File: src/rtl/cpu_ctrl_fsm_if.sv
// Control-unit bus bundle: instruction fetch, register file, ALU handshake and status.
// master = the control FSM, slave = the surrounding datapath/memory.
interface cpu_ctrl_fsm_if #(
  parameter int DATA_WIDTH     = 8,
  parameter int ADDR_WIDTH     = 8,
  parameter int REG_ADDR_WIDTH = 4,
  parameter int CMD_WIDTH      = 16
);
  logic                      run;
  logic [ADDR_WIDTH-1:0]     imem_addr;
  logic                      imem_rd;
  logic [CMD_WIDTH-1:0]      imem_rdata;
  logic [REG_ADDR_WIDTH-1:0] rf_raddr_a;
  logic [REG_ADDR_WIDTH-1:0] rf_raddr_b;
  logic [DATA_WIDTH-1:0]     rf_rdata_a;
  logic                      rf_we;
  logic [REG_ADDR_WIDTH-1:0] rf_waddr;
  logic [1:0]                rf_wsel;
  logic [DATA_WIDTH-1:0]     imm;
  logic                      alu_op;
  logic                      alu_start;
  logic                      alu_done;
  logic [ADDR_WIDTH-1:0]     pc;
  logic                      halted;
  logic                      illegal;

  modport master (
    input  run, imem_rdata, rf_rdata_a, alu_done,
    output imem_addr, imem_rd, rf_raddr_a, rf_raddr_b, rf_we, rf_waddr,
           rf_wsel, imm, alu_op, alu_start, pc, halted, illegal
  );

  modport slave (
    output run, imem_rdata, rf_rdata_a, alu_done,
    input  imem_addr, imem_rd, rf_raddr_a, rf_raddr_b, rf_we, rf_waddr,
           rf_wsel, imm, alu_op, alu_start, pc, halted, illegal
  );
endinterface

File: src/rtl/cpu_ctrl_fsm.sv
// Multi-cycle control unit: FETCH -> DECODE -> EXEC -> (WAIT) -> WB per command,
// halting permanently on an undefined opcode.
module cpu_ctrl_fsm #(
  parameter int DATA_WIDTH     = 8,
  parameter int ADDR_WIDTH     = 8,
  parameter int REG_ADDR_WIDTH = 4,
  parameter int CMD_WIDTH      = 16
) (
  input  logic          clk,
  input  logic          reset,
  cpu_ctrl_fsm_if.master bus
);
  localparam logic [2:0] S_IDLE   = 3'd0;
  localparam logic [2:0] S_FETCH  = 3'd1;
  localparam logic [2:0] S_DECODE = 3'd2;
  localparam logic [2:0] S_EXEC   = 3'd3;
  localparam logic [2:0] S_WAIT   = 3'd4;
  localparam logic [2:0] S_WB     = 3'd5;
  localparam logic [2:0] S_HALT   = 3'd6;

  localparam logic [3:0] OP_MUL  = 4'd1;
  localparam logic [3:0] OP_XNOR = 4'd2;
  localparam logic [3:0] OP_MOV  = 4'd3;
  localparam logic [3:0] OP_JUMP = 4'd4;
  localparam logic [3:0] OP_LOAD = 4'd5;

  logic [2:0]            r_state;
  logic [ADDR_WIDTH-1:0] r_pc;
  logic [CMD_WIDTH-1:0]  r_ir;
  logic                  r_jump_taken;
  logic                  r_illegal;

  logic [3:0]                w_op;
  logic [REG_ADDR_WIDTH-1:0] w_f1;
  logic [REG_ADDR_WIDTH-1:0] w_f2;
  logic [REG_ADDR_WIDTH-1:0] w_f3;
  logic                      w_is_alu;
  logic                      w_writes_rf;
  logic                      w_legal;

  assign w_op        = r_ir[CMD_WIDTH-1 -: 4];
  assign w_f1        = r_ir[11:8];
  assign w_f2        = r_ir[7:4];
  assign w_f3        = r_ir[3:0];
  assign w_is_alu    = (w_op == OP_MUL) || (w_op == OP_XNOR);
  assign w_writes_rf = w_is_alu || (w_op == OP_MOV) || (w_op == OP_LOAD);
  assign w_legal     = (w_op <= OP_LOAD);

  always_ff @(posedge clk) begin
    if (!reset) begin
      r_state      <= S_IDLE;
      r_pc         <= '0;
      r_ir         <= '0;
      r_jump_taken <= 1'b0;
      r_illegal    <= 1'b0;
    end else begin
      case (r_state)
        S_IDLE:   if (bus.run) r_state <= S_FETCH;
        S_FETCH:  r_state <= S_DECODE;
        S_DECODE: begin
          r_ir    <= bus.imem_rdata;
          r_state <= S_EXEC;
        end
        S_EXEC: begin
          if (!w_legal) begin
            r_illegal <= 1'b1;
            r_state   <= S_HALT;
          end else begin
            // Branch condition is latched here; port A may change before WB.
            r_jump_taken <= (bus.rf_rdata_a != '0);
            r_state      <= w_is_alu ? S_WAIT : S_WB;
          end
        end
        S_WAIT:   if (bus.alu_done) r_state <= S_WB;
        S_WB: begin
          r_pc    <= ((w_op == OP_JUMP) && r_jump_taken) ? r_ir[ADDR_WIDTH-1:0] : r_pc + 1'b1;
          r_state <= S_FETCH;
        end
        S_HALT:   r_state <= S_HALT;
        default:  r_state <= S_IDLE;
      endcase
    end
  end

  always_comb begin
    bus.rf_waddr = w_f3;
    bus.rf_wsel  = 2'd0;
    if (w_op == OP_MOV) begin
      bus.rf_waddr = w_f2;
      bus.rf_wsel  = 2'd2;
    end else if (w_op == OP_LOAD) begin
      bus.rf_waddr = w_f1;
      bus.rf_wsel  = 2'd1;
    end
  end

  assign bus.imem_addr  = r_pc;
  assign bus.imem_rd    = (r_state == S_FETCH);
  assign bus.rf_raddr_a = w_f1;
  assign bus.rf_raddr_b = w_f2;
  assign bus.rf_we      = (r_state == S_WB) && w_writes_rf;
  assign bus.imm        = r_ir[DATA_WIDTH-1:0];
  assign bus.alu_op     = (w_op == OP_XNOR);
  assign bus.alu_start  = (r_state == S_EXEC) && w_is_alu;
  assign bus.pc         = r_pc;
  assign bus.halted     = (r_state == S_HALT);
  assign bus.illegal    = r_illegal;
endmodule

File: src/flat_wrapper.sv
// flat-port wrapper written by rule: the top's interface ports become plain ports
module cpu_ctrl_fsm_flat 
#(
  parameter int DATA_WIDTH     = 8,
  parameter int ADDR_WIDTH     = 8,
  parameter int REG_ADDR_WIDTH = 4,
  parameter int CMD_WIDTH      = 16
)
  (clk, reset, bus_run, bus_imem_rdata, bus_rf_rdata_a, bus_alu_done, bus_imem_addr, bus_imem_rd, bus_rf_raddr_a, bus_rf_raddr_b, bus_rf_we, bus_rf_waddr, bus_rf_wsel, bus_imm, bus_alu_op, bus_alu_start, bus_pc, bus_halted, bus_illegal);
  cpu_ctrl_fsm_if #(.DATA_WIDTH(DATA_WIDTH), .ADDR_WIDTH(ADDR_WIDTH), .REG_ADDR_WIDTH(REG_ADDR_WIDTH), .CMD_WIDTH(CMD_WIDTH)) bus_i ();
  input  logic clk;
  input  logic reset;
  input wire logic [$bits(bus_i.run)-1:0] bus_run;
  input wire logic [$bits(bus_i.imem_rdata)-1:0] bus_imem_rdata;
  input wire logic [$bits(bus_i.rf_rdata_a)-1:0] bus_rf_rdata_a;
  input wire logic [$bits(bus_i.alu_done)-1:0] bus_alu_done;
  output wire logic [$bits(bus_i.imem_addr)-1:0] bus_imem_addr;
  output wire logic [$bits(bus_i.imem_rd)-1:0] bus_imem_rd;
  output wire logic [$bits(bus_i.rf_raddr_a)-1:0] bus_rf_raddr_a;
  output wire logic [$bits(bus_i.rf_raddr_b)-1:0] bus_rf_raddr_b;
  output wire logic [$bits(bus_i.rf_we)-1:0] bus_rf_we;
  output wire logic [$bits(bus_i.rf_waddr)-1:0] bus_rf_waddr;
  output wire logic [$bits(bus_i.rf_wsel)-1:0] bus_rf_wsel;
  output wire logic [$bits(bus_i.imm)-1:0] bus_imm;
  output wire logic [$bits(bus_i.alu_op)-1:0] bus_alu_op;
  output wire logic [$bits(bus_i.alu_start)-1:0] bus_alu_start;
  output wire logic [$bits(bus_i.pc)-1:0] bus_pc;
  output wire logic [$bits(bus_i.halted)-1:0] bus_halted;
  output wire logic [$bits(bus_i.illegal)-1:0] bus_illegal;
  assign bus_i.run = bus_run;
  assign bus_i.imem_rdata = bus_imem_rdata;
  assign bus_i.rf_rdata_a = bus_rf_rdata_a;
  assign bus_i.alu_done = bus_alu_done;
  assign bus_imem_addr = bus_i.imem_addr;
  assign bus_imem_rd = bus_i.imem_rd;
  assign bus_rf_raddr_a = bus_i.rf_raddr_a;
  assign bus_rf_raddr_b = bus_i.rf_raddr_b;
  assign bus_rf_we = bus_i.rf_we;
  assign bus_rf_waddr = bus_i.rf_waddr;
  assign bus_rf_wsel = bus_i.rf_wsel;
  assign bus_imm = bus_i.imm;
  assign bus_alu_op = bus_i.alu_op;
  assign bus_alu_start = bus_i.alu_start;
  assign bus_pc = bus_i.pc;
  assign bus_halted = bus_i.halted;
  assign bus_illegal = bus_i.illegal;
  cpu_ctrl_fsm #(.DATA_WIDTH(DATA_WIDTH), .ADDR_WIDTH(ADDR_WIDTH), .REG_ADDR_WIDTH(REG_ADDR_WIDTH), .CMD_WIDTH(CMD_WIDTH)) u_core (.clk(clk), .reset(reset), .bus(bus_i));
endmodule
File: config.mk
export PLATFORM = ihp-sg13g2
export DESIGN_NAME = cpu_ctrl_fsm_flat
export DESIGN_NICKNAME = d
export VERILOG_FILES = /design/src/rtl/cpu_ctrl_fsm_if.sv /design/src/rtl/cpu_ctrl_fsm.sv /design/src/flat_wrapper.sv
export SDC_FILE = /design/constraint.sdc
export NUM_CORES = 1
export LEC_CHECK = 0
export BUFFER_PORTS_ARGS = -buffer_cell sg13g2_buf_2
export CAP_MARGIN = 20
export CORE_AREA = 18 18 99 102
export DETAILED_ROUTE_END_ITERATION = 12
export DIE_AREA = 0 0 117 120
export PLACE_DENSITY = 0.8
export SLEW_MARGIN = 20
export SYNTH_ARGS = -nofsm -noshare
export SYNTH_HDL_FRONTEND = slang
export SYNTH_SLANG_ARGS = --single-unit
File: constraint.sdc
create_clock -name clk -period 1.1 [get_ports clk]
set_input_delay 0.165 -clock clk [delete_from_list [all_inputs] [get_ports clk]]
set_output_delay 0.165 -clock clk [all_outputs]
set_load 0.005 [all_outputs]
Word-level counts from Yosys, hierarchy flattened
Index checks and enable logic that the tools add are counted.

Add/sub/neg operators: 1. Magnitude comparators: 1. Eq/ne operators: 13. Multiplexer cells: 10. Bitwise gates (word level): 1. Reductions and logical operators: 11.

Operators by type and width (number): 3-bit one-hot mux with 7 select lines (1); 3-bit equality test, second input constant (3); 3-bit 2-to-1 mux (3); 8-bit by 1-bit adder with 8-bit output, second input constant (1); 4-bit by 2-bit equality test with 1-bit output, second input constant (2); 4-bit by 3-bit equality test with 1-bit output, second input constant (2); 4-bit 2-to-1 mux (2); 8-bit 2-to-1 mux (1); 8-bit nonzero test (1); 3-bit by 2-bit equality test with 1-bit output, second input constant (2); 2-bit AND reduction (3); 4-bit by 1-bit equality test with 1-bit output, second input constant (1); 4-bit by 3-bit less-or-equal comparator with 1-bit output, second input constant (1); 2-bit != test, second input constant (2); 3-bit by 1-bit equality test with 1-bit output, second input constant (1); 1-bit logical AND (3); 3-bit zero test (1); 1-bit logical OR (3); 1-bit 2-to-1 mux (2); 2-bit 2-to-1 mux (1); 1-bit NOT (1).

Bits in registers: 29. Output and inout bits: 44. Word-level logic and storage cells: 42.

Longest topological paths before layout
Gate-level depths: netlist of run 1.

Word-level depth: 5. Mapped depth: 7.

Least setup slack after synthesis of run 1
Ideal clock, no wire load.

Kind: register to register. Start point: register u_core.r_ir[13]. End point: register u_core.r_pc[2], in the netlist u_core.bus.imem_addr[2]. Library setup time: 0.124 ns. Data arrival time: 0.822 ns. Slack: 0.155 ns. Cell stages (with the launch flop): 8. Path buffers: 2. Period minus slack after synthesis: 0.945 ns. Path through: dfrbpq_1 > buf_16 > nor2_2 > and4_2 > buf_8 > o21ai_1 > a22oi_1 > nor2_1.

Word-level cells in the longest chain between the ends: 3.

Ends and longest elaborated chain: from (decl) (line cpu_ctrl_fsm.sv:29) `logic [CMD_WIDTH-1:0] r_ir;`; from (signal assigned) (line cpu_ctrl_fsm.sv:61) `r_ir <= bus.imem_rdata;`; 4-bit by 3-bit equality test with 1-bit output (line cpu_ctrl_fsm.sv:76) `r_pc <= ((w_op == OP_JUMP) && r_jump_taken) ? r_ir[ADDR_WIDTH-1:0] : r_pc + 1'b1;`; 1-bit logical AND (line cpu_ctrl_fsm.sv:76); 8-bit 2-to-1 mux (line cpu_ctrl_fsm.sv:76); to (signal assigned) (line cpu_ctrl_fsm.sv:76); to (decl) (line cpu_ctrl_fsm.sv:28) `logic [ADDR_WIDTH-1:0] r_pc;`.

Every way passes these cells. A chain may end at the register's enable or synchronous reset.

Final worst setup path of run 1
Start point: register u_core.r_ir[15]. End point: output bus_rf_waddr[3].

Word-level cells in the longest chain between the ends: 3. Elaborated cells between the ends (all ways): 4. Those cells by class: eq/ne: 2; mux: 2.

Ends and longest elaborated chain: 4-bit by 3-bit equality test with 1-bit output (line cpu_ctrl_fsm.sv:91) `end else if (w_op == OP_LOAD) begin`; 4-bit 2-to-1 mux (line cpu_ctrl_fsm.sv:91); 4-bit 2-to-1 mux * (line cpu_ctrl_fsm.sv:88) `if (w_op == OP_MOV) begin`; to (decl) (line flat_wrapper.sv:22) `output wire logic [$bits(bus_i.rf_waddr)-1:0] bus_rf_waddr;`.

Every way passes the cells marked *; elsewhere a longest branch is shown, timed or not.

==> results of run 1 <==
-- logic make-up (layout without fill, tap and decap cells) --
| logic type | Yosys count | in the layout | synth area share [%] |
|---|---|---|---|
| and+or+nand+nor | 79 | 79 | 21.0 |
| other | 1 | 29 | 0.224 |
| buffers and inverters | 46 | 130 | 12.4 |
| AOI/OAI and AO/OA | 69 | 69 | 20.1 |
| xor gates and xnor gates | 2 | 2 | 0.895 |
| DFF | 29 | 29 | 43.8 |
| muxes | 3 | 3 | 1.68 |
-- cell usage after synthesis (2+ instances only) --
cell and instances:
inv_1 8, a21o_1 2, dfrbpq_1 29, nand2b_1 3
nor2b_1 8, nor2_1 19, a221oi_1 2, nor2_2 2
mux2_1 3, a22oi_1 4, nor4_1 4, xnor2_1 2
buf_4 3, nand4_1 2, and2_1 3, buf_2 3
nand2_1 23, o21ai_1 29, a21oi_1 32, and3_1 4
nand3_1 5, nor3_1 4, buf_1 30
-- per-stage QoR --
| stage | power (mW) | instances |
|---|---|---|
| 2_1_floorplan | 1.74 | 257 |
| 6_report | 2.45 | 341 |
| 5_1_grt | 2.54 | 341 |
| 4_1_cts | 2.43 | 331 |
| 3_5_place_dp | 1.85 | 312 |
| 3_3_place_gp | 1.85 | 312 |
-- path summary, 6_finish.rpt --
kind                            slack (ps)                            start                                   end  cells after the start
worst min-delay path                   110               bus_imem_rdata[10]          u_core.r_ir[10]$_SDFFE_PN0P_                      3
worst min register to register         290  u_core.bus.illegal$_SDFFE_PN0P_       u_core.bus.illegal$_SDFFE_PN0P_                      2
worst max-delay path                   -80     u_core.r_ir[15]$_SDFFE_PN0P_                       bus_rf_waddr[3]                      7
worst max register to register          80     u_core.r_ir[15]$_SDFFE_PN0P_  u_core.bus.imem_addr[2]$_SDFFE_PN0P_                      7
-- sequential cells by signal, indices dropped and copies added, names as in the netlist --
register / flops
u_core.r_ir: 16
u_core.bus.illegal: 1
u_core.r_jump_taken: 1
u_core.bus.imem_addr: 8
u_core.r_state: 3
-- worst min-delay path: cells and delay by family --
| kind | cells | cell delay (ps) |
|---|---|---|
| simple gates | 1 | 30 |
| buf+inv | 1 | 60 |
| compound gates | 1 | 50 |
-- cells in the final DEF, fill, tap and decap left out, types with 2 or more instances in the layout --
cell type and n:
and3_2 2, buf_2 76, nor2b_2 3, and3_1 2, a22oi_1 4, nor3_1 4, dfrbpq_2 6, mux2_1 3
nor2b_1 5, tiehi 29, o21ai_1 29, nand2_1 22, buf_4 11, nor2_2 7, dfrbpq_1 23, inv_1 10
a21oi_2 8, nand2b_1 3, a221oi_1 2, a21o_1 2, nor2_1 14, buf_1 30, nand4_1 2, a21oi_1 24
buf_8 2, xnor2_1 2, and2_1 3, nand3_1 5, nor4_1 3
-- cell type report --
class,instances,share of cell area (%)
Multi-Input combinational cell,153,34.8
Timing Repair Buffer,110,22.8
Sequential cell,29,33.1
Inverter,8,1.05
Tie cell,29,4.87
Clock inverter,3,0.378
Clock buffer,9,3.02
-- layer usage --
layer | global-route usage (%) | wire [um] | vias up
Metal5 | 0 | 0 | -
Metal4 | 0 | 236 | 0
Metal3 | 11.7 | 3470 | 42
Metal2 | 20.8 | 4340 | 838
Metal1 | - | - | 973
-- power by group through the flow --
stage / Sequential, mW / Combinational, mW / Clock, mW
after global routing: 1.57 / 0.349 / 0.622
after floorplan: 1.55 / 0.185 / 0
after CTS: 1.56 / 0.296 / 0.579
after detailed placement: 1.57 / 0.281 / 0
after global placement: 1.57 / 0.276 / 0
final: 1.56 / 0.315 / 0.572
-- what timing repair did --
action	4_1_cts	5_1_grt
gates cloned	0	0
resized for setup	14	23
setup endpoints to repair	6	14
setup buffers	7	11
pin swaps	7	11
==> qor.txt, run 1 <==
First-pass DRT Iterations - 4
Total gr overflow - 0
Hold Violations, Final - 0
Htree depth - 3
Max-fanout violation count - 0
Pin slew with the least headroom to its limit - 168 ps
Yosys reg bits - 29
Most Frequent Cell on Critical Path - a21oi_2
Area of the multi-input gates - 1500 sq um
Synth-to-Final Area Change - 33.2%
Clk_skew - 4.77 ps
Worst VDD drop - 4730 uV
Total GRT Usage - 7.80%
Port Buffers - 71
Initial Util - 50.7%
Worst min path class - in2reg
HPWL Detailed - 5960 um
Slowest CP cell - dfrbpq_2
Post-synthesis sequential area ratio - 43.8%
Slowest stage delay, CP - 200 ps
CORE AREA - 6400 sq um
Vias per inst - 5.43
Switching Fraction - 19.8%
Distinct cells, synth - 28
Largest net degree at the start of global routing - 9
Status - finished, violations left
Max-slew violations - 0
CP endpoint kind - primary output
Synth warnings - 1
Psw - 485 uW
DRT iter0 DRCs - 192
Post-synth top area share - 43.8%
Sequential group share of total power - 63.8%
Synth Flop Type - dfrbpq_1
Max Clk Rate - 0.849 GHz
Post-DP Area - 3900 sq um
Final nets - 368
GP Congestion - 0.540
Routed WL - 8050 um
CP cell instances - nor2_2, and3_2, buf_8, nor2b_2, a21oi_2, a21oi_2, buf_2
CP Launch Type - register
Hold Worst Slack - 110 ps
Clock buffer depth - 2
Period minus WS final - 1180 ps
Fillcell total - 340
RSZ-0062 raised after global routing - yes
Synthesized area per cell - 14.2 sq um
CTS root buffer - buf_4
DR vias - 1853
Clock power frac - 23.3%
I/O pin total - 72
Post-route setup slack - -78.5 ps
DRT antenna net count - 0
Slew Limit Headroom - 93.3%
Clock tree sinks - 29
Skew-Pair Late Insertion Delay - 220 ps
Syn Inst Count - 229
Clk pin slew, worst setup/hold paths - 40 ps
CTS Buf Count - 9
Synth top area cells - dfrbpq_1 44%, a21oi_1 8.9%, o21ai_1 8.1%
Family with the most delay on the worst path - simple AND/OR/NAND/NOR gates
Internal - 1.97 mW
Yosys top cell by area - dfrbpq_1
Final setup fails - 4
First-pass GRT wire length - 12000 um
Final period util - 107%
Worst path bufs/invs - 2
Antenna violations before repair - 0
Avg WL per Cell - 23.6 um
Number of cell rows - 21
Setup tns final - -231 ps
# DRC - 0
Logic pwr share - 12.9%
Worst-path maximum fanout - 8
Die X - 117 um
Failing checks - setup timing
DP Worst Slack - 56.1 ps
Tap cells - 0
CTS Hold Bufs - 0
Req. time, crit path - 940 ps
PD cells - 568 nW/um^2
Final Cell Area - 4320 sq um
Vias in the first global route - 1824
Share of layout cells above drive strength 1 - 34.9%
Leak Pwr - 153 nW
CTS tree - done
Storage element area - 1430 sq um
Chip height - 120 um
Area of the die - 14000 sq um
Max_cap viols - 0
Critical Path AT - 1010 ps
Crit path kind - reg2out
Ant. Diodes - 0
Syn Std Cell Area - 3240 sq um
Final core occ - 67.5%
Note: power is estimated with default switching activity, not from simulation.
==> inputs of run 2 (changes only) <==
- CORE_AREA: 18 18 99 102 -> 25 25 106 109
- DIE_AREA: 0 0 117 120 -> 0 0 131 134
- GPL_TIMING_DRIVEN: default -> 0
- PLACE_DENSITY: 0.8 -> 0.9
==> qor.txt, run 2 (same netlist as run 1, synthesis figures left out) <==
Req. time, crit path - 940 ps (about the same)
Internal - 2.12 mW (+7.7%)
Period minus WS final - 1230 ps (+49.3 ps)
CTS Buf Count - 9 (unchanged)
Worst VDD drop - 5780 uV (+22%)
First-pass DRT Iterations - 4 (unchanged)
Final setup fails - 14 (+10)
Total gr overflow - 0 (unchanged)
Skew-Pair Late Insertion Delay - 230 ps (about the same)
Slew Limit Headroom - 92.3% (-0.97 points)
Biggest register - u_core.r_ir
CTS tree - done
Max-slew violations - 0 (unchanged)
Clk_skew - 9.45 ps (+4.68 ps)
Logic pwr share - 20.2% (+7.3 points)
Vias in the first global route - 2011 (+10%)
Die X - 131 um (+12%)
Pin slew with the least headroom to its limit - 192 ps (+24.4 ps)
Storage element area - 1430 sq um (unchanged)
Htree depth - 3 (unchanged)
Synth-to-Final Area Change - 53.1%
Clock buffer depth - 2 (unchanged)
Clk pin slew, worst setup/hold paths - 40 ps (about the same)
First-pass GRT wire length - 14000 um (+16%)
CTS Hold Bufs - 0 (unchanged)
Max Clk Rate - 0.814 GHz (-4.0%)
Layout Cells excl Fill - 390 (+14%)
Failing checks - setup timing
CP Launch Type - register
Critical Path AT - 1060 ps (+50 ps)
# DRC - 0 (unchanged)
Antenna violations before repair - 0 (unchanged)
Ant. Diodes - 0 (unchanged)
Avg WL per Cell - 28.7 um (+22%)
Hold Violations, Final - 0 (unchanged)
DRT iter0 DRCs - 260 (+35%)
Worst-path maximum fanout - 8 (unchanged)
DRT antenna net count - 0 (unchanged)
Switching Fraction - 21.9% (+2.1 points)
Final nets - 417 (+13%)
Total GRT Usage - 7.30% (-0.50 points)
Largest net degree at the start of global routing - 9 (unchanged)
CORE AREA - 6360 sq um (-0.60%)
Final period util - 112% (+4.5 points)
HPWL Detailed - 6910 um (+16%)
Overall Power - 2.71 mW (+11%)
I/O pin total - 72 (unchanged)
Routed WL - 11200 um (+39%)
RSZ-0062 raised after global routing - yes
Area of the multi-input gates - 1510 sq um (+0.60%)
PD cells - 546 nW/um^2 (-3.8%)
Share of layout cells above drive strength 1 - 35.6% (+0.74 points)
Sequential group share of total power - 57.6% (-6.2 points)
Port Buffers - 71 (unchanged)
Chip height - 134 um (+12%)
Worst min path class - in2reg
Status - finished, violations left
Vias per inst - 5.99 (+10%)
Crit path kind - reg2out
Initial Util - 51.0% (+0.30 points)
Tap cells - 0 (unchanged)
CTS root buffer - buf_4
Max-fanout violation count - 0 (unchanged)
Largest register FFs - 16 (unchanged)
CP endpoint kind - primary output
Fillcell total - 245 (-28%)
Setup tns final - -830 ps (-599 ps)
Clock tree sinks - 29 (unchanged)
Placed insts - 340 (+9.0%)
Leak Pwr - 133 nW (-13%)
Most common cell after layout, fill and taps aside - buf_2
Area of the die - 17600 sq um (+25%)
DP Worst Slack - -167 ps (-223 ps)
Commonest cells after routing, fill and taps aside - 79 x buf_2, 62 x buf_1, 29 x o21ai_1, 29 x tiehi, 25 x a21oi_1
GP Congestion - 0.527 (-2.5%)
Max_cap viols - 0 (unchanged)
Number of cell rows - 21 (unchanged)
Hold Worst Slack - 112 ps (+1.80 ps)
Clock power frac - 22.2% (-1.1 points)
Post-route setup slack - -128 ps (-49.3 ps)
Psw - 594 uW (+22%)
DR vias - 2338 (+26%)
## run 2: cell count changes in the layout (fill, tap and decap cells not counted), sizes merged
cell and change:
buf +49
## run 2: through the flow
step / utilization [%] / cell area [sq um]
2_1_floorplan: - / 3450
3_3_place_gp: 64.3 / 4090
3_5_place_dp: 65.7 / 4180
4_1_cts: 71.1 / 4530
5_1_grt: 78.1 / 4970
6_report: 78.1 / 4970
## run 2: area by class of cell
| cell class | count | share of cell area, % |
|---|---|---|
| repair buffers | 125 | 26.0 |
| inverters | 8 | 0.950 |
| clock inverters | 3 | 0.329 |
| flip-flops and latches | 29 | 28.8 |
| multi-input cells | 153 | 30.4 |
| plain buffers | 34 | 6.65 |
| tie cells | 29 | 4.24 |
| clock buffers | 9 | 2.63 |
## run 2: critical path: stages (launching register included)
cell,delay [ps]
dfrbpq_2,200
nor2_2,80
and3_1,160
buf_8,100
nor2b_1,50
a21oi_2,70
a21oi_2,70
buf_2,90
## run 2: final timing paths
kind / start / slack, ps / end / cells after the start
worst min-delay path: bus_imem_rdata[12] / 110 / u_core.r_ir[12]$_SDFFE_PN0P_ / 3
worst min register to register: u_core.bus.illegal$_SDFFE_PN0P_ / 300 / u_core.bus.illegal$_SDFFE_PN0P_ / 2
worst max-delay path: u_core.r_ir[15]$_SDFFE_PN0P_ / -130 / bus_rf_waddr[0] / 7
worst max register to register: u_core.r_state[0]$_SDFFE_PN0P_ / -70 / u_core.r_ir[5]$_SDFFE_PN0P_ / 10
## run 2: routing by layer
metal	routed length (um)	vias up	global-route usage [%]
Metal5	9	-	0
Metal4	1390	3	0.264
Metal3	4100	200	10.4
Metal2	5700	1058	19.7
Metal1	-	1077	-
## run 2: power by group through the flow
stage	clock network (mW)	logic [mW]	registers, mW
floorplan	0	0.185	1.55
global placement	0	0.301	1.57
detailed placement	0	0.318	1.57
CTS	0.588	0.379	1.56
global route	0.654	0.583	1.57
finish	0.602	0.549	1.56
## run 2: timing repair
action / CTS / global route
setup buffers: 17 / 29
endpoints found under the setup margin: 24 / 25
resized for setup: 34 / 43
pin swaps: 11 / 18
==> inputs of run 3 (changes only) <==
- CORE_AREA: 25 25 106 109 -> 25 25 94 124
- DIE_AREA: 0 0 131 134 -> 0 0 119 149
- PLACE_DENSITY: 0.9 -> 0.89
==> qor.txt, run 3 (same netlist as run 1, synthesis figures left out) <==
DRT antenna net count - 0 (unchanged)
Clk_skew - 8.41 ps (-1.04 ps)
Clock power frac - 22.1% (about the same)
Largest net degree at the start of global routing - 9 (unchanged)
Port Buffers - 71 (unchanged)
Period minus WS final - 1190 ps (-39.0 ps)
GP Congestion - 0.528 (+0.15%)
Max Clk Rate - 0.841 GHz (+3.3%)
Switching Fraction - 20.5% (-1.4 points)
Worst-path maximum fanout - 8 (unchanged)
Number of cell rows - 25 (+19%)
Tap cells - 0 (unchanged)
Overall Power - 2.61 mW (-3.9%)
Fillcell total - 269 (+9.8%)
Worst min path class - in2reg
Metal4 global-route usage - 0.107% (-0.16 points)
Initial Util - 50.4% (-0.62 points)
Hold Violations, Final - 0 (unchanged)
Final setup fails - 6 (-8)
Commonest cells after routing, fill and taps aside - 76 x buf_2, 58 x buf_1, 29 x o21ai_1, 29 x tiehi, 25 x a21oi_1
Htree depth - 3 (unchanged)
CP Launch Type - register
Synth-to-Final Area Change - 48.7%
CTS tree - done
CORE AREA - 6440 sq um (+1.2%)
Psw - 534 uW (-10%)
CTS root buffer - buf_4
Storage element area - 1430 sq um (+0.13%)
Chip height - 149 um (+11%)
Post-route setup slack - -88.8 ps (+39.0 ps)
Vias in the first global route - 1883 (-6.4%)
Clk pin slew, worst setup/hold paths - 40 ps (about the same)
Max-slew violations - 0 (unchanged)
CTS Hold Bufs - 0 (unchanged)
Grt Metal3 use - 9.19% (-1.2 points)
Total GRT Usage - 7.06% (-0.24 points)
Status - finished, violations left
Crit path kind - reg2out
DR vias - 2130 (-8.9%)
Req. time, crit path - 940 ps (about the same)
Total gr overflow - 0 (unchanged)
Max_cap viols - 0 (unchanged)
PD cells - 540 nW/um^2 (-1.1%)
DRT iter0 DRCs - 199 (-23%)
Failing checks - setup timing
Area of the multi-input gates - 1510 sq um (+0.12%)
CTS Buf Count - 9 (unchanged)
Final nets - 406 (-2.6%)
Avg WL per Cell - 25.6 um (-11%)
First-pass DRT Iterations - 4 (unchanged)
RSZ-0062 raised after global routing - yes
# DRC - 0 (unchanged)
Largest register FFs - 16 (unchanged)
Pin slew with the least headroom to its limit - 183 ps (-9.23 ps)
Worst VDD drop - 6520 uV (+13%)
Final core occ - 74.9% (-3.2 points)
DP Worst Slack - -224 ps (-57.2 ps)
Vias per inst - 5.62 (-6.3%)
Area of the die - 17700 sq um (+1.0%)
Antenna violations before repair - 0 (unchanged)
Internal - 2.07 mW (-2.2%)
Logic pwr share - 17.9% (-2.3 points)
Gr busiest metal - Metal2
Most common cell after layout, fill and taps aside - buf_2
Routed WL - 9700 um (-13%)
HPWL Detailed - 6980 um (+1.0%)
Critical Path AT - 1020 ps (-40 ps)
Skew-Pair Late Insertion Delay - 220 ps (about the same)
I/O pin total - 72 (unchanged)
CP endpoint kind - primary output
Slew Limit Headroom - 92.7% (+0.37 points)
GR Util Metal2 - 20.4% (+0.62 points)
Ant. Diodes - 0 (unchanged)
First-pass GRT wire length - 13300 um (-4.7%)
Leak Pwr - 142 nW (+6.3%)
Die X - 119 um (-9.2%)
Sequential group share of total power - 59.9% (+2.3 points)
Clock buffer depth - 2 (unchanged)
Hold Worst Slack - 110 ps (-2.67 ps)
Biggest register - u_core.r_ir
Clock tree sinks - 29 (unchanged)
Max-fanout violation count - 0 (unchanged)
Share of layout cells above drive strength 1 - 34.8% (-0.81 points)
Final period util - 108% (-3.5 points)
[run 3: through the flow]
step                cell area (sq um)  instances  TNS (ps)
global route                     4820        379      -991
CTS                              4490        359      -238
floorplan                        3450        257         0
detailed placement               4180        340     -2730
global placement                 4090        328         0
finish                           4820        379      -309
[run 3: path summary, 6_finish.rpt]
kind,startpoint,end,slack [ps],cells after the start
setup reg to reg,u_core.r_state[2]$_SDFFE_PN0P_,u_core.bus.imem_addr[0]$_SDFFE_PN0P_,30,6
hold reg to reg,u_core.bus.illegal$_SDFFE_PN0P_,u_core.bus.illegal$_SDFFE_PN0P_,290,2
hold / removal,bus_imem_rdata[3],u_core.r_ir[3]$_SDFFE_PN0P_,110,3
setup / recovery,u_core.r_ir[13]$_SDFFE_PN0P_,bus_rf_waddr[1],-90,7
[run 3: layout make-up]
cell class,count,share of cell area (%)
Timing Repair Buffer,114,23.7
Tie cell,29,4.36
Buffer,34,6.81
Sequential cell,29,29.7
Clock buffer,9,2.71
Multi-Input combinational cell,153,31.4
Clock inverter,3,0.338
Inverter,8,1.05
[run 3: routing by layer]
metal	wire length [um]	vias to the layer above
Metal2	5620	956
Metal5	6	-
Metal1	-	1057
Metal4	579	2
Metal3	3490	115
[run 3: critical path, cell delays in order, from the launching register on]
cell	delay, ps
dfrbpq_2	200
nor2_2	60
and3_1	150
buf_8	110
nor2b_2	40
a21oi_2	80
a21oi_2	70
buf_2	100
[run 3: what timing repair did]
item	in CTS	in global routing
gates resized for setup	35	33
setup buffers	11	23
endpoints found under the setup margin	25	25
pin swaps	11	9
[run 3: power by group through the flow]
stage	Combinational (mW)	Clock [mW]	Sequential [mW]
finish	0.467	0.577	1.56
global route	0.505	0.636	1.57
CTS	0.376	0.573	1.55
detailed placement	0.323	0	1.57
global placement	0.302	0	1.57
floorplan	0.185	0	1.55
